This design was run with modified .lib files in place of the original ASAP7 PDK's. Gate delays, capacitances and power were changed (see the excerpt below), so these are not the results of the original ASAP7. The PDK's .lef, .gds and wire RC files are unchanged.

[config.mk]
export PLATFORM = asap7
export DESIGN_NAME = ls161_gen_counter
export DESIGN_NICKNAME = d
export VERILOG_FILES = /design/src/rtl/ls161_gen_counter.sv
export SDC_FILE = /design/constraint.sdc
export NUM_CORES = 1
export LEC_CHECK = 0
export BUFFER_PORTS_ARGS = -buffer_cell BUFx2_ASAP7_75t_R
export CORE_AREA = 2 2 6.1 6.3
export CORNER = WC
export CTS_BUF_LIST = BUFx2_ASAP7_75t_R
export DETAILED_ROUTE_END_ITERATION = 8
export DIE_AREA = 0 0 8.1 8.3
export GPL_ROUTABILITY_DRIVEN = 0
export GPL_TIMING_DRIVEN = 1
export HOLD_SLACK_MARGIN = 12.0
export PLACE_DENSITY_LB_ADDON = 0.15
export SYNTH_ARGS = -nofsm -noshare
export SYNTH_HDL_FRONTEND = slang
export SYNTH_SLANG_ARGS = --single-unit
export WC_NLDM_LIB_FILES = /design/modified/asap7sc7p5t_AO_RVT_SS_nldm_211120.lib /design/modified/asap7sc7p5t_INVBUF_RVT_SS_nldm_220122.lib /design/modified/asap7sc7p5t_OA_RVT_SS_nldm_211120.lib /design/modified/asap7sc7p5t_SIMPLE_RVT_SS_nldm_211120.lib /design/modified/asap7sc7p5t_SEQ_RVT_SS_nldm_220123.lib
[constraint.sdc]
# times in ps, capacitances in fF
create_clock -name CLK -period 520 [get_ports CLK]
set_input_delay 26 -clock CLK [delete_from_list [all_inputs] [get_ports CLK]]
set_output_delay 26 -clock CLK [all_outputs]
set_load 1 [all_outputs]
[src/rtl/ls161_gen_counter.sv]
// Parametrised LS161-style synchronous counter: modulo MOD_MAX+1, up/down,
// sync clear and load, ENT-gated combinational RCO and a registered WRAP pulse.
module ls161_gen_counter #(
  parameter int unsigned      WIDTH   = 4,
  parameter logic [WIDTH-1:0] MOD_MAX = {WIDTH{1'b1}},
  parameter logic [WIDTH-1:0] RST_VAL = '0
) (
  input  logic             CLK,
  input  logic             CLR_n,
  input  logic             SCLR_n,
  input  logic             LOAD_n,
  input  logic [WIDTH-1:0] D,
  input  logic             ENP,
  input  logic             ENT,
  input  logic             UP,
  output logic [WIDTH-1:0] Q,
  output logic             RCO,
  output logic             WRAP
);

  logic [WIDTH-1:0] q_q, q_d;
  logic             wrap_q, wrap_d;
  logic             count_en;
  logic             at_top;
  logic             at_zero;

  assign count_en = ENP & ENT;
  assign at_top   = (q_q >= MOD_MAX);
  assign at_zero  = (q_q == '0);

  // Next value: clear beats load beats count beats hold
  always_comb begin
    q_d    = q_q;
    wrap_d = 1'b0;
    if (!SCLR_n) begin
      q_d = '0;
    end else if (!LOAD_n) begin
      q_d = D;
    end else if (count_en) begin
      if (UP) begin
        if (at_top) begin
          q_d    = '0;
          wrap_d = 1'b1;
        end else begin
          q_d = q_q + WIDTH'(1);
        end
      end else begin
        if (at_zero) begin
          q_d    = MOD_MAX;
          wrap_d = 1'b1;
        end else begin
          q_d = q_q - WIDTH'(1);
        end
      end
    end
  end

  always_ff @(posedge CLK or negedge CLR_n) begin
    if (!CLR_n) begin
      q_q    <= RST_VAL;
      wrap_q <= 1'b0;
    end else begin
      q_q    <= q_d;
      wrap_q <= wrap_d;
    end
  end

  // Carry looks at exact equality with the terminal so cascaded stages chain via ENT
  assign RCO  = CLR_n & ENT & ((UP & (q_q == MOD_MAX)) | (~UP & at_zero));
  assign Q    = q_q;
  assign WRAP = wrap_q;

endmodule
[asap7_excerpts/config.mk]
# Some lines of asap7/config.mk
# The design's config.mk overrides what is set with ?=.
export DONT_USE_CELLS          = *x1p*_ASAP7* *xp*_ASAP7*
export DONT_USE_CELLS          += SDF* ICG*
export PLACE_DENSITY ?= 0.60
export MIN_ROUTING_LAYER       ?= M2
export MIN_CLK_ROUTING_LAYER   ?= M4
export MAX_ROUTING_LAYER       ?= M7
[asap7_excerpts/tech.lef]
# Some lines of asap7/lef/asap7_tech_1x_201209.lef
LAYER M1
  TYPE ROUTING ;
  DIRECTION VERTICAL ;
  PITCH 0.036 ;
  WIDTH 0.018 ;
END M1
LAYER M2
  TYPE ROUTING ;
  DIRECTION HORIZONTAL ;
  WIDTH 0.018 ;
  PITCH 0.045 0.036 ;
END M2
LAYER M3
  TYPE ROUTING ;
  DIRECTION VERTICAL ;
  PITCH 0.036 ;
  WIDTH 0.018 ;
END M3
LAYER M4
  TYPE ROUTING ;
  DIRECTION HORIZONTAL ;
  PITCH 0.048 ;
  WIDTH 0.024 ;
END M4
LAYER M5
  TYPE ROUTING ;
  DIRECTION VERTICAL ;
  PITCH 0.048 ;
  WIDTH 0.024 ;
END M5
LAYER M6
  TYPE ROUTING ;
  DIRECTION HORIZONTAL ;
  PITCH 0.064 ;
  WIDTH 0.032 ;
END M6
LAYER M7
  TYPE ROUTING ;
  DIRECTION VERTICAL ;
  PITCH 0.064 ;
  WIDTH 0.032 ;
  TYPE ROUTING ;
  DIRECTION VERTICAL ;
END M7
# Some lines of asap7/lef/asap7sc7p5t_28_R_1x_220121a.lef
SITE asap7sc7p5t
  CLASS CORE ;
  SIZE 0.054 BY 0.270 ;
END asap7sc7p5t
[asap7_excerpts/setRC.tcl]
# Some lines of asap7/setRC.tcl
# kohm/um and fF/um, for estimates until the routed wires are extracted.
set_layer_rc -layer M2 -resistance 4.62311E-02 -capacitance 1.84542E-01
set_layer_rc -layer M3 -resistance 3.63251E-02 -capacitance 1.53955E-01
set_layer_rc -layer M4 -resistance 2.03083E-02 -capacitance 1.89434E-01
set_layer_rc -layer M5 -resistance 1.93005E-02 -capacitance 1.71593E-01
set_layer_rc -layer M6 -resistance 1.18619E-02 -capacitance 1.76146E-01
set_layer_rc -layer M7 -resistance 1.25311E-02 -capacitance 1.47030E-01
set_wire_rc -signal -resistance 3.23151E-02 -capacitance 1.73323E-01
set_wire_rc -clock -resistance 5.13971E-02 -capacitance 1.44549E-01
[asap7_excerpts/modified/cells.lib]
/* Modified .lib (not the original ASAP7 values) */
/* Excerpt of the modified library that the flow read. Cells: for some kinds of gate, the type with
   the most total area after synthesis of run 1. It also covers part of the worst setup path after
   synthesis of run 1. Delay tables are given for some arcs of that path, cut to the rows and
   columns near its slews and loads. Where several tables fit an arc's edges, the slowest sets its
   delay; tables that set no delay on this path are left out. The other tables are samples, cut to
   their first index points. All files have the units and conditions of the first. Other cells,
   attributes and tables are omitted. */
/* /design/modified/asap7sc7p5t_AO_RVT_SS_nldm_211120.lib (modified) */
library (asap7sc7p5t_AO_RVT_SS_nldm_211120) {
  delay_model : table_lookup;
  capacitive_load_unit (1,ff);
  leakage_power_unit : "1pW";
  time_unit : "1ps";
  voltage_unit : "1V";
  nom_voltage : 0.63;
  lu_table_template (delay_template_7x7_x1) {
    variable_1 : input_net_transition;
    variable_2 : total_output_net_capacitance;
  }
  cell (AO211x2_ASAP7_75t_R) {
    area : 0.23328;
    leakage_power () {
      value : 1784.79;
    }
    pin (Y) {
      direction : output;
      function : "(A1 * A2) + (B) + (C)";
      timing () {
        related_pin : "A1";
        timing_sense : positive_unate;
        timing_type : combinational;
        cell_rise (delay_template_7x7_x1) {
          index_1 ("5, 10, 20");
          index_2 ("1.44, 2.88, 5.76");
          values ( \
            "44.1778, 51.2275, 63.2659", \
            "45.7971, 52.8428, 64.8857", \
            "49.3096, 56.3491, 68.3867" \
          );
        }
      }
    }
    pin (A1) {
      direction : input;
      capacitance : 1.14722;
    }
    pin (A2) {
      direction : input;
      capacitance : 1.07981;
    }
    pin (B) {
      direction : input;
      capacitance : 1.04448;
    }
    pin (C) {
      direction : input;
      capacitance : 1.09851;
    }
  }
}
/* /design/modified/asap7sc7p5t_INVBUF_RVT_SS_nldm_220122.lib (modified) */
library (asap7sc7p5t_INVBUF_RVT_SS_nldm_211120) {
  lu_table_template (delay_template_7x7_x1) {
    variable_1 : input_net_transition;
    variable_2 : total_output_net_capacitance;
  }
  cell (BUFx2_ASAP7_75t_R) {
    area : 0.0729;
    leakage_power () {
      value : 2451.67;
    }
    pin (Y) {
      direction : output;
      function : "A";
      timing () {
        related_pin : "A";
        timing_sense : positive_unate;
        timing_type : combinational;
        cell_rise (delay_template_7x7_x1) {
          index_1 ("5, 10, 20");
          index_2 ("1.44, 2.88");
          values ( \
            "29.5326, 35.9428", \
            "31.8281, 38.267", \
            "36.1754, 42.5562" \
          );
        }
      }
    }
    pin (A) {
      direction : input;
      capacitance : 0.521695;
    }
  }
  cell (INVx1_ASAP7_75t_R) {
    area : 0.04374;
    leakage_power () {
      value : 714.23;
    }
    pin (Y) {
      direction : output;
      function : "!A";
    }
    pin (A) {
      direction : input;
      capacitance : 0.885512;
    }
  }
  cell (INVx3_ASAP7_75t_R) {
    area : 0.0729;
    pin (Y) {
      direction : output;
      function : "!A";
      timing () {
        related_pin : "A";
        timing_sense : negative_unate;
        timing_type : combinational;
        cell_fall (delay_template_7x7_x1) {
          index_1 ("160, 320");
          index_2 ("1.44, 2.88");
          values ( \
            "30.0702, 39.9063", \
            "40.1903, 53.9019" \
          );
        }
      }
    }
    pin (A) {
      direction : input;
      capacitance : 2.51252;
    }
  }
}
/* /design/modified/asap7sc7p5t_OA_RVT_SS_nldm_211120.lib (modified) */
library (asap7sc7p5t_OA_RVT_SS_nldm_211120) {
  lu_table_template (delay_template_7x7_x1) {
    variable_1 : input_net_transition;
    variable_2 : total_output_net_capacitance;
  }
  cell (OAI21x1_ASAP7_75t_R) {
    area : 0.11664;
    leakage_power () {
      value : 1298.26;
    }
    pin (Y) {
      direction : output;
      function : "(!A1 * !A2) + (!B)";
      timing () {
        related_pin : "B";
        timing_sense : negative_unate;
        timing_type : combinational;
        when : "(!A1 * A2)";
        cell_rise (delay_template_7x7_x1) {
          index_1 ("40, 80, 160");
          index_2 ("0.72, 1.44");
          values ( \
            "23.3929, 28.9956", \
            "30.4119, 38.3493", \
            "39.7973, 50.4592" \
          );
        }
      }
    }
    pin (A1) {
      direction : input;
      capacitance : 1.1105;
    }
    pin (A2) {
      direction : input;
      capacitance : 0.944316;
    }
    pin (B) {
      direction : input;
      capacitance : 1.26096;
    }
  }
}
/* /design/modified/asap7sc7p5t_SIMPLE_RVT_SS_nldm_211120.lib (modified) */
library (asap7sc7p5t_SIMPLE_RVT_SS_nldm_211120) {
  lu_table_template (delay_template_7x7_x1) {
    variable_1 : input_net_transition;
    variable_2 : total_output_net_capacitance;
  }
  power_lut_template (power_template_7x7_x1) {
    variable_1 : input_transition_time;
    variable_2 : total_output_net_capacitance;
  }
  cell (AND5x1_ASAP7_75t_R) {
    area : 0.11664;
    leakage_power () {
      value : 880.963;
    }
    pin (Y) {
      direction : output;
      function : "(A * B * C * D * E)";
      timing () {
        related_pin : "E";
        timing_sense : positive_unate;
        timing_type : combinational;
        cell_rise (delay_template_7x7_x1) {
          index_1 ("20, 40, 80");
          index_2 ("5.76, 11.52");
          values ( \
            "145.136, 202.947", \
            "150.114, 207.939", \
            "158.47, 216.313" \
          );
        }
      }
      internal_power () {
        related_pin : "E";
        rise_power (power_template_7x7_x1) {
          index_1 ("5, 10");
          index_2 ("5.76, 11.52");
          values ( \
            "0.14632, 0.148448", \
            "0.14511, 0.147235" \
          );
        }
      }
    }
    pin (A) {
      direction : input;
      capacitance : 0.582039;
    }
    pin (B) {
      direction : input;
      capacitance : 0.524034;
    }
    pin (C) {
      direction : input;
      capacitance : 0.522432;
    }
    pin (D) {
      direction : input;
      capacitance : 0.522084;
    }
    pin (E) {
      direction : input;
      capacitance : 0.568088;
    }
  }
  cell (NAND2x1_ASAP7_75t_R) {
    area : 0.08748;
    leakage_power () {
      value : 1274.88;
    }
    pin (Y) {
      direction : output;
      function : "(!A) + (!B)";
      timing () {
        related_pin : "A";
        timing_sense : negative_unate;
        timing_type : combinational;
        cell_rise (delay_template_7x7_x1) {
          index_1 ("5, 10, 20");
          index_2 ("0.72, 1.44");
          values ( \
            "25.9655, 34.1988", \
            "28.8176, 37.1216", \
            "34.9542, 43.2078" \
          );
        }
      }
    }
    pin (A) {
      direction : input;
      capacitance : 1.12838;
    }
    pin (B) {
      direction : input;
      capacitance : 1.12782;
    }
  }
  cell (OR3x1_ASAP7_75t_R) {
    area : 0.08748;
    leakage_power () {
      value : 997.444;
    }
    pin (Y) {
      direction : output;
      function : "(A) + (B) + (C)";
    }
    pin (A) {
      direction : input;
      capacitance : 0.604097;
    }
    pin (B) {
      direction : input;
      capacitance : 0.561993;
    }
    pin (C) {
      direction : input;
      capacitance : 0.562566;
    }
  }
  cell (OR5x1_ASAP7_75t_R) {
    area : 0.11664;
    pin (Y) {
      direction : output;
      function : "(A) + (B) + (C) + (D) + (E)";
      timing () {
        related_pin : "E";
        timing_sense : positive_unate;
        timing_type : combinational;
        cell_fall (delay_template_7x7_x1) {
          index_1 ("40, 80");
          index_2 ("0.72, 1.44");
          values ( \
            "125.179, 136.715", \
            "133.616, 145.108" \
          );
        }
      }
    }
    pin (A) {
      direction : input;
      capacitance : 0.531364;
    }
    pin (B) {
      direction : input;
      capacitance : 0.478213;
    }
    pin (C) {
      direction : input;
      capacitance : 0.476513;
    }
    pin (D) {
      direction : input;
      capacitance : 0.477921;
    }
    pin (E) {
      direction : input;
      capacitance : 0.518837;
    }
  }
  cell (TIEHIx1_ASAP7_75t_R) {
    area : 0.04374;
    leakage_power () {
      value : 0.835105;
    }
    pin (H) {
      direction : output;
      function : "1";
    }
  }
  cell (XNOR2x2_ASAP7_75t_R) {
    area : 0.16038;
    leakage_power () {
      value : 3509.56;
    }
    pin (Y) {
      direction : output;
      function : "(A * B) + (!A * !B)";
      timing () {
        related_pin : "A";
        timing_sense : positive_unate;
        timing_type : combinational;
        when : "B";
        cell_rise (delay_template_7x7_x1) {
          index_1 ("5, 10, 20");
          index_2 ("1.44, 2.88, 5.76");
          values ( \
            "38.3488, 45.4261, 57.6544", \
            "39.9403, 47.0201, 59.2496", \
            "43.077, 50.1439, 62.3772" \
          );
        }
      }
      internal_power () {
        related_pin : "B";
        when : "!A";
        rise_power (power_template_7x7_x1) {
          index_1 ("5, 10");
          index_2 ("1.44, 2.88, 5.76");
          values ( \
            "0.428882, 0.435001, 0.440925", \
            "0.424958, 0.430948, 0.436894" \
          );
        }
      }
    }
    pin (A) {
      direction : input;
      capacitance : 1.3172;
    }
    pin (B) {
      direction : input;
      capacitance : 1.25383;
    }
  }
}
/* /design/modified/asap7sc7p5t_SEQ_RVT_SS_nldm_220123.lib (modified) */
library (asap7sc7p5t_SEQ_RVT_SS_nldm_220123) {
  lu_table_template (delay_template_7x7) {
    variable_1 : input_net_transition;
    variable_2 : total_output_net_capacitance;
  }
  power_lut_template (passive_power_template_7x1) {
    variable_1 : input_transition_time;
  }
  cell (DFFASRHQNx1_ASAP7_75t_R) {
    area : 0.37908;
    leakage_power () {
      value : 5365.88;
    }
    pin (QN) {
      direction : output;
      function : "IQN";
      timing () {
        related_pin : "CLK";
        timing_sense : non_unate;
        timing_type : rising_edge;
        cell_rise (delay_template_7x7) {
          index_1 ("5, 10");
          index_2 ("5.76, 11.52, 23.04");
          values ( \
            "210.037, 278.312, 408.987", \
            "213.296, 281.577, 412.255" \
          );
        }
      }
    }
    pin (CLK) {
      direction : input;
      capacitance : 0.590216;
      internal_power () {
        when : "(!D * !RESETN * !SETN * !QN)";
        rise_power (passive_power_template_7x1) {
          index_1 ("5, 10, 20");
          values ( \
            "0.373592, 0.370825, 0.366443" \
          );
        }
      }
    }
    pin (D) {
      direction : input;
      capacitance : 0.717823;
    }
    pin (RESETN) {
      direction : input;
      capacitance : 0.957474;
    }
    pin (SETN) {
      direction : input;
      capacitance : 1.39592;
    }
    ff (IQN,IQNN) {
      clear : "!SETN";
      clocked_on : "CLK";
      next_state : "!D";
      preset : "!RESETN";
    }
  }
}
(results with the modified .lib)
# Cells and area after synthesis of run 1, for the excerpt's cell types
[synth_cell_usage]
columns = ["cell_type", "n", "area_um2"]
rows = [
  ["DFFASRHQNx1", 5, 1.895],
  ["XNOR2x2", 3, 0.481],
  ["AND5x1", 4, 0.467],
  ["OR3x1", 4, 0.350],
  ["NAND2x1", 3, 0.262],
  ["AO211x2", 1, 0.233],
  ["INVx1", 5, 0.219],
  ["BUFx2", 2, 0.146],
  ["OAI21x1", 1, 0.117],
  ["OR5x1", 1, 0.117],
  ["INVx3", 1, 0.073],
  ["TIEHIx1", 1, 0.044],
  ["other types (8)", 15, 1.400],
  ["total", 46, 5.803],
]

# Slew, load and delay along the worst setup path after synthesis of run 1
# Ideal clock, no wire load.
[synth_path_start]
path_type = "register -> register"
launch_clk_at_ps = 0.0
[synth_path_arcs]
columns = ["cell_type", "arc", "edge_in_out", "input_slew_ps", "fanout", "load_fF", "arc_delay_ps"]
rows = [
  ["DFFASRHQNx1", "CLK -> QN", "rise -> rise", 0.0, 5, 6.01, 209.8],
  ["INVx3", "A -> Y", "rise -> fall", 183.4, 4, 2.66, 40.4],
  ["OR5x1", "E -> Y", "fall -> fall", 48.7, 1, 1.26, 135.7],
  ["OAI21x1", "B -> Y", "fall -> rise", 52.9, 2, 1.19, 29.8],
  ["AND5x1", "E -> Y", "rise -> rise", 63.9, 1, 0.72, 104.5],
]
[synth_path_end]
arrival_time_ps = 520.1
required_time_ps = 446.9
slack_ps = -73.2

(results with the modified .lib)
==> metrics.md, run 1 <==
| Metric | Value |
|---|---|
| DR vias/cell | `4.908` |
| Remaining DRCs | `0` |
| Largest area contributor in the synthesized netlist | `DFFASRHQNx1` |
| Slew headroom | `62.41%` |
| Failing checks | `setup timing` |
| Worst setup SP type | `flop` |
| M2 wire length | `64 um` |
| Nets | `102` |
| Die height | `8.300 um` |
| Yosys reg bits | `5` |
| GR Overflow Total | `0` |
| Final Slew Violations | `0` |
| Clk buf depth | `2` |
| Final setup vio count | `5` |
| Slowest stage delay, CP | `201 ps` |
| HP Class | `input pin to flop` |
| Placed cells | `107` |
| Global-route wire length before repair | `255 um` |
| CTS tree | `built` |
| Layout area overhead | `70.85%` |
| Avg WL per Cell | `1.308 um` |
| Root Driver | `BUFx2` |
| Drt total wl | `157 um` |
| Multi-input logic area | `3.310 um2` |
| Initial Utilization | `35.86%` |
| Static Leakage | `0.1231 uW` |
| Largest cells by area after synthesis | `DFFASRHQNx1 33%, XNOR2x2 8.3%, AND5x1 8.0%, OR3x1 6.0%, OR4x1 5.3%` |
| Area after DPL | `8.923 um2` |
| Die Width | `8.100 um` |
| Most Frequent Cell on Critical Path | `BUFx3` |
| TritonCTS Buffers | `3` |
| Max cap viols | `0` |
| Yosys cell types | `20` |
| Pre-antenna DRT Iters | `2` |
| Synth Area per Inst | `0.1262 um2` |
| Filler cells | `96` |
| M4 WL | `16 um` |
| Slowest stage cell, crit path | `DFFASRHQNx1` |
| Clock-pin slew on the worst setup and hold paths | `27 ps` |
| Hold WS | `17.40 ps` |
| Largest net degree at the start of global routing | `11` |
| I/O pin count | `17` |
| RSZ-0062 raised after global routing | `true` |
| CORE AREA | `16.18 um2` |
| PnR worst setup slack | `-86.56 ps` |
| CP Max Fanout | `3` |
| Worst Max-Slew Pin Slew | `120.3 ps` |
| Crit end category | `primary output` |
| Final hold viol count | `0` |
| Die area | `67.23 um2` |
| Worst path arrival time | `581 ps` |
| Minimum clock period | `606.6 ps` |
| Detailed-route via count | `589` |
| Initial DRC count | `16` |
| Detailed-placement wirelength estimate | `128.2 um` |
| Synthesized area | `5.803 um2` |
| Vias in the first global route | `569` |
| Design Power | `43.70 uW` |
| Design area | `9.914 um2` |
| Critical-path cell list | `OR4x1 > OAI21x1 > BUFx3 > AND3x1 > BUFx3` |
| Async S/R FF share, synth | `100.0%` |
| Share of cells above drive strength 1 | `57.78%` |
| Ratio of final minimum period to clock period | `116.6%` |
| Rows | `15` |
| Synth Warn # | `1` |
| Reg area | `1.895 um2` |
| Clock skew | `3.774 ps` |
| Status | `finished with violations` |
| H-tree Lvls | `1` |
| Synth top area share | `32.66%` |
| Pre-CTS WS | `-22.77 ps` |
| Peak supply drop | `1.220 mV` |
| Worst EP required | `494 ps` |
| Most frequent cells after synthesis | `5 x DFFASRHQNx1, 5 x INVx1, 4 x AND5x1, 4 x OR3x1` |
| Fin cells | `120` |
| Cell area power density | `4408 nW/um2` |
| Max Freq | `1649 MHz` |
| Sink Count | `5` |
| IO buf count | `16` |
| Total Routing Usage GR | `3.041%` |
| Ant. Diodes | `0` |
| Primary FF master, synth | `DFFASRHQNx1` |
| Kind of critical path | `flop to primary output` |
| DRT antenna net count | `0` |
| Synthesized instance count | `46` |
| Register area share after synthesis | `32.66%` |
| M3 Routed Length | `68 um` |
| Clock Latency Late Sink | `67 ps` |
[final cells by class]
class                   instances  share of cell area, %
clock buffers                   4                  2.941
repair buffers                 38                  29.41
flip-flops and latches          5                  19.12
multi-input cells              30                  33.38
inverters                       8                  4.118
tie cells                       5                  2.206
well taps                      30                  8.824
[cell families (layout without fill, tap and decap cells)]
family	count (synthesis)	after routing	share of synthesized area (%)
other	1	5	0.7538
AOI/OAI and AO/OA	7	7	15.33
buffers and inverters	10	50	9.548
xor gates and xnor gates	3	3	8.291
DFF	5	5	32.66
and+or+nand+nor	20	20	33.42
[registers in the layout, summed over array words and instances (netlist names)]
signal	cells
WRAP	1
Q	4
[worst paths after layout]
kind,start,endpoint,slack (ps),cells after the start
max,Q[2],RCO,-87,5
min,ENT,WRAP,17,2
max reg2reg,Q[0],Q[3],-50,7
min reg2reg,Q[3],WRAP,239,3
max in group asynchronous,CLR_n,Q[3],443,5
min in group asynchronous,CLR_n,Q[2],44,5
[worst max-delay path: cells and delay by family (launching register included)]
kind                   cells  cell delay [ps]
AND/OR/NAND/NOR            2              193
buffers and inverters      2               77
flip-flops                 1              201
AO/OA/AOI/OAI              1               41
[cell usage in the layout (no fill, tap or decap), types with 3 or more instances in the layout]
cell type,n
DFFASRHQNx1,5
TIEHIx1,5
AND5x1,4
AND3x1,3
XNOR2x2,3
INVx1,5
OR3x1,4
NAND2x1,3
OR4x1,3
BUFx3,5
BUFx2,36
[stage by stage]
| stage | util (%) | TNS [ps] |
|---|---|---|
| finish | 61.26 | -227.7 |
| global route | 61.26 | -308.1 |
| CTS | 59.46 | -146.4 |
| detailed placement | 55.14 | -62.14 |
| global placement | 55.14 | -62.09 |
| floorplan | - | -124.5 |
[routing by layer]
metal | up-vias | share of wire (%) | global-route usage, %
M7 | - | 0 | 0
M2 | 298 | 41 | 6.403
M5 | 0 | 5.1 | 1.929
M4 | 7 | 10 | 1.140
M6 | 0 | 0 | 0
M3 | 35 | 43 | 5.478
M1 | 249 | - | -
[power breakdown]
part | total, uW | switching (uW) | internal, uW
registers | 12.6 | 0.540 | 12.0
clock network | 13.9 | 4.36 | 9.51
logic | 17.3 | 6.29 | 10.9
[repair_timing]
item,CTS,global route
setup buffers,1,3
endpoints found under the hold margin,6,1
endpoints found under the setup margin,5,5
pin swaps,2,5
hold buffers,4,1
resized for setup,3,0
Power figures use the tool's default switching activity.
==> run 2: changes to the inputs <==
--- a/config.mk
+++ b/config.mk
@@ -6,11 +6,11 @@
 export NUM_CORES = 1
 export LEC_CHECK = 0
 export BUFFER_PORTS_ARGS = -buffer_cell BUFx2_ASAP7_75t_R
-export CORE_AREA = 2 2 6.1 6.3
+export CORE_MARGIN = 2
+export CORE_UTILIZATION = 30
 export CORNER = WC
 export CTS_BUF_LIST = BUFx2_ASAP7_75t_R
 export DETAILED_ROUTE_END_ITERATION = 8
-export DIE_AREA = 0 0 8.1 8.3
 export GPL_ROUTABILITY_DRIVEN = 0
 export GPL_TIMING_DRIVEN = 1
 export HOLD_SLACK_MARGIN = 12.0
(results with the modified .lib)
==> metrics.md, run 2 (synthesized netlist as in run 1, its figures left out) <==
| Metric | Value |
|---|---|
| Status | `finished with violations` |
| Failing checks | `setup timing` |
| Total Routing Usage GR | `2.979% (-0.062 points)` |
| Drt total wl | `158 um (+0.64%)` |
| M2 wire length | `58 um (-9.4%)` |
| Pre-CTS WS | `-24.39 ps (-1.618 ps)` |
| Initial Utilization | `33.17% (-2.7 points)` |
| Pre-antenna DRT Iters | `2 (unchanged)` |
| Sink Count | `5 (unchanged)` |
| CTS tree | `built` |
| Max cap viols | `0 (unchanged)` |
| DRT antenna net count | `0 (unchanged)` |
| Setup crit start | `Q[0]` |
| Kind of critical path | `flop to primary output` |
| Slew headroom | `64.50% (+2.1 points)` |
| M3 Routed Length | `66 um (-2.9%)` |
| Clock skew | `2.744 ps (-1.030 ps)` |
| Design area | `9.885 um2 (-0.29%)` |
| Commonest non-fill, non-tap cell in the layout | `BUFx2` |
| Die area | `70.53 um2 (+4.9%)` |
| Final hold viol count | `0 (unchanged)` |
| Die Width | `8.398 um (+3.7%)` |
| Nets | `101 (-0.98%)` |
| Max Freq | `1647 MHz (-0.11%)` |
| PnR worst setup slack | `-87.24 ps (-0.6816 ps)` |
| Global-route wire length before repair | `266 um (+4.3%)` |
| IO buf count | `16 (unchanged)` |
| Static Leakage | `0.1232 uW (+0.12%)` |
| Hold WS | `16.29 ps (-1.112 ps)` |
| Vias in the first global route | `578 (+1.6%)` |
| Share of cells above drive strength 1 | `57.30% (-0.47 points)` |
| Root Driver | `BUFx2` |
| Avg WL per Cell | `1.328 um (+1.5%)` |
| Design Power | `43.66 uW (about the same)` |
| Clock-pin slew on the worst setup and hold paths | `26 ps (about the same)` |
| TritonCTS Buffers | `3 (unchanged)` |
| Commonest cells after routing, fill and taps aside | `34 x BUFx2, 5 x DFFASRHQNx1, 5 x TIEHIx1, 5 x INVx1, 5 x BUFx3` |
| Largest net degree at the start of global routing | `11 (unchanged)` |
| Detailed-placement wirelength estimate | `127.3 um (-0.70%)` |
| RSZ-0062 raised after global routing | `true` |
| R2R depth | `6 (-1)` |
| Cell area power density | `4417 nW/um2 (+0.20%)` |
| I/O pin count | `17 (unchanged)` |
| FF-to-FF End | `Q[3]` |
| Layout area overhead | `70.35%` |
| Rows | `15 (unchanged)` |
| Minimum clock period | `607.2 ps (+0.6816 ps)` |
| Worst path arrival time | `581 ps (about the same)` |
| DR vias/cell | `4.908 (about the same)` |
| Remaining DRCs | `0 (unchanged)` |
| Ant. Diodes | `0 (unchanged)` |
| Area after DPL | `8.865 um2 (-0.65%)` |
| Largest register FFs | `4 (unchanged)` |
| Flop2flop setup slack | `-43 ps (+7 ps)` |
| Final TNS setup | `-203.3 ps (+24.45 ps)` |
| CORE AREA | `17.50 um2 (+8.1%)` |
| Setup crit end | `RCO` |
| Worst setup SP type | `flop` |
| CP Max Fanout | `3 (unchanged)` |
| Peak supply drop | `1.271 mV (+4.2%)` |
| M4 WL | `25 um (+56%)` |
| HP Class | `input pin to async pin` |
| H-tree Lvls | `1 (unchanged)` |
| Final setup vio count | `5 (unchanged)` |
| Ratio of final minimum period to clock period | `116.8% (+0.13 points)` |
| GR Overflow Total | `0 (unchanged)` |
| Clock Latency Late Sink | `65 ps (about the same)` |
| Clk buf depth | `2 (unchanged)` |
| Initial DRC count | `9 (-7)` |
| R2R Path Start | `Q[0]` |
| Detailed-route via count | `584 (-0.85%)` |
| Final Slew Violations | `0 (unchanged)` |
| Die height | `8.398 um (+1.2%)` |
| Worst EP required | `494 ps (about the same)` |
| Crit end category | `primary output` |
| Worst Max-Slew Pin Slew | `113.6 ps (-6.685 ps)` |
run 2: worst min-delay path by stage:
| stage | startpoint | to | slack (ps) |
|---|---|---|---|
| floorplan | CLR_n | Q[0] | -24 |
| global placement | CLR_n | WRAP | 8 |
| detailed placement | CLR_n | Q[3] | 8 |
| CTS | CLR_n | Q[3] | 16 |
| global route | CLR_n | Q[3] | 14 |
| finish | CLR_n | Q[3] | 16 |
run 2: report_power, final:
| group | switching (uW) | internal [uW] |
|---|---|---|
| logic | 6.33 | 11.0 |
| registers | 0.539 | 12.0 |
| clock network | 4.15 | 9.50 |
run 2: final cells by class:
| class | instances | area [um2] |
|---|---|---|
| timing repair buffer | 37 | 2.887 |
| sequential | 5 | 1.895 |
| inverter | 8 | 0.4082 |
| fill | 109 | 7.611 |
| multi-input combinational | 30 | 3.310 |
| tie | 5 | 0.2187 |
| tap | 30 | 0.8748 |
| clock buffer | 4 | 0.2916 |
run 2: worst max-delay path: stages, from the launching register on:
cell         delay (ps)
DFFASRHQNx1         185
INVx2                30
OR5x1               134
OAI21x1              32
BUFx3                42
AND3x1               55
BUFx3                36
run 2: timing repair:
action,in CTS,in global routing
resized for setup,3,1
hold buffers,4,0
setup endpoints to repair,4,6
setup buffers,3,2
hold endpoints to repair,6,0
pin swaps,4,5
run 2: through the flow:
step	std cells	utilization (%)
2_1_floorplan	50	-
3_3_place_gp	106	50.67
3_5_place_dp	106	50.67
4_1_cts	117	55.50
5_1_grt	119	56.50
6_report	119	56.50
run 2: layer usage:
metal  global-route usage [%]  share of wire, %
M2                      5.931                37
M3                      5.197                42
M4                      1.949                16
M5                      1.675               5.1
M6                          0                 0
M7                          0                 0
==> run 3: changes to the inputs <==
==> constraint.sdc (replaced) <==
# times in ps, capacitances in fF
create_clock -name CLK -period 650 [get_ports CLK]
set_input_delay 32.5 -clock CLK [delete_from_list [all_inputs] [get_ports CLK]]
set_output_delay 32.5 -clock CLK [all_outputs]
set_load 1 [all_outputs]
(results with the modified .lib)
==> metrics.md, run 3 (synthesized netlist as in run 1, its figures left out) <==
| Metric | Value |
|---|---|
| Slew headroom | `58.83% (-5.7 points)` |
| Remaining DRCs | `0 (unchanged)` |
| DRT antenna net count | `0 (unchanged)` |
| Ant. Diodes | `0 (unchanged)` |
| Largest register FFs | `4 (unchanged)` |
| CP Max Fanout | `6 (+3)` |
| Crit end category | `primary output` |
| Initial Utilization | `33.17% (unchanged)` |
| Final hold viol count | `0 (unchanged)` |
| Die height | `8.398 um (unchanged)` |
| Final Slew Violations | `0 (unchanged)` |
| Commonest non-fill, non-tap cell in the layout | `BUFx2` |
| Clock skew | `4.286 ps (+1.541 ps)` |
| H-tree Lvls | `1 (unchanged)` |
| M2 wire length | `51 um (-12%)` |
| Detailed-placement wirelength estimate | `124.3 um (-2.4%)` |
| Avg WL per Cell | `1.422 um (+7.1%)` |
| Peak supply drop | `0.9204 mV (-28%)` |
| Worst Max-Slew Pin Slew | `131.7 ps (+18.15 ps)` |
| GR Overflow Total | `0 (unchanged)` |
| Commonest cells after routing, fill and taps aside | `24 x BUFx2, 5 x DFFASRHQNx1, 5 x TIEHIx1, 5 x INVx1` |
| Final setup vio count | `0 (-5)` |
| Nets | `84 (-17%)` |
| Global-route wire length before repair | `246 um (-7.5%)` |
| Largest net degree at the start of global routing | `11 (unchanged)` |
| Max cap viols | `0 (unchanged)` |
| Worst path arrival time | `582 ps (about the same)` |
| CTS tree | `built` |
| Status | `complete, no violations` |
| Max Freq | `1628 MHz` |
| Rows | `15 (unchanged)` |
| Ratio of final minimum period to clock period | `94.49%` |
| DR vias/cell | `5.000 (+1.9%)` |
| Static Leakage | `0.08412 uW (-32%)` |
| Cell area power density | `3687 nW/um2 (-17%)` |
| Share of cells above drive strength 1 | `47.22% (-10 points)` |
| Vias in the first global route | `529 (-8.5%)` |
| Worst setup SP type | `flop` |
| Drt total wl | `145 um (-8.2%)` |
| Detailed-route via count | `510 (-13%)` |
| I/O pin count | `17 (unchanged)` |
| Die area | `70.53 um2 (unchanged)` |
| Hold WS | `18.21 ps (+1.917 ps)` |
| Minimum clock period | `614.2 ps` |
| Clk buf depth | `2 (unchanged)` |
| Kind of critical path | `flop to primary output` |
| M4 WL | `24 um (-4.0%)` |
| HP Class | `input pin to flop` |
| Pre-antenna DRT Iters | `2 (unchanged)` |
| M3 Routed Length | `61 um (-7.6%)` |
| IO buf count | `16 (unchanged)` |
| Clock Latency Late Sink | `66 ps (about the same)` |
| Clock-pin slew on the worst setup and hold paths | `27 ps (about the same)` |
| CORE AREA | `17.50 um2 (unchanged)` |
| Initial DRC count | `2 (-7)` |
| Die Width | `8.398 um (unchanged)` |
| Total Routing Usage GR | `2.846% (-0.13 points)` |
| Root Driver | `BUFx2` |
| Worst EP required | `618 ps (+124 ps)` |
| TritonCTS Buffers | `3 (unchanged)` |
| Sink Count | `5 (unchanged)` |
| RSZ-0062 raised after global routing | `false` |
| Final TNS setup | `0 ps (+203.3 ps)` |
| Layout area overhead | `45.72%` |
-- run 3: layer usage --
layer / share of wire [%] / GRT usage (%)
M2: 35 / 5.415
M3: 42 / 4.839
M4: 17 / 2.008
M5: 5.5 / 1.914
M6: 0 / 0
M7: 0 / 0
-- run 3: per-stage QoR --
stage | setup slack [ps] | area, um2 | std cells | utilization, % | total power [uW]
after floorplan | 56.80 | 5.978 | 50 | - | 17.06
after global placement | 80.57 | 7.946 | 95 | 45.42 | 20.08
after detailed placement | 79.42 | 7.946 | 95 | 45.42 | 20.08
after CTS | 34.72 | 8.456 | 102 | 48.33 | 31.43
after global routing | 20.95 | 8.456 | 102 | 48.33 | 32.13
final | 35.80 | 8.456 | 102 | 48.33 | 31.18
-- run 3: power by group --
part	internal [uW]	switching [uW]
Sequential	9.60	0.659
Clock	7.61	3.39
Combinational	5.64	4.19
-- run 3: worst paths after layout --
kind / startpoint / end / slack, ps / cells after the start
hold / removal: ENP / WRAP / 18 / 2
min in group asynchronous: CLR_n / Q[2] / 22 / 4
setup reg to reg: Q[0] / WRAP / 77 / 4
hold reg to reg: Q[3] / WRAP / 216 / 2
setup / recovery: Q[0] / RCO / 36 / 5
max in group asynchronous: CLR_n / Q[3] / 594 / 4
-- run 3: repair_timing --
| action | 4_1_cts | 5_1_grt |
|---|---|---|
| hold endpoints to repair | 5 | 0 |
| setup buffers | 0 | 0 |
| hold buffers | 3 | 0 |
| resized for setup | 0 | 0 |
-- run 3: worst max-delay path: stages, from the launching register on --
cell	delay [ps]
DFFASRHQNx1	190
INVx2	57
OR5x1	131
OAI21x1	31
AND3x1	67
BUFx2	39
-- run 3: layout make-up --
| class | instances | area [um2] |
|---|---|---|
| inverter | 8 | 0.4082 |
| fill | 118 | 9.040 |
| clock buffer | 4 | 0.2916 |
| multi-input combinational | 30 | 3.310 |
| tap | 30 | 0.8748 |
| sequential | 5 | 1.895 |
| tie | 5 | 0.2187 |
| timing repair buffer | 20 | 1.458 |
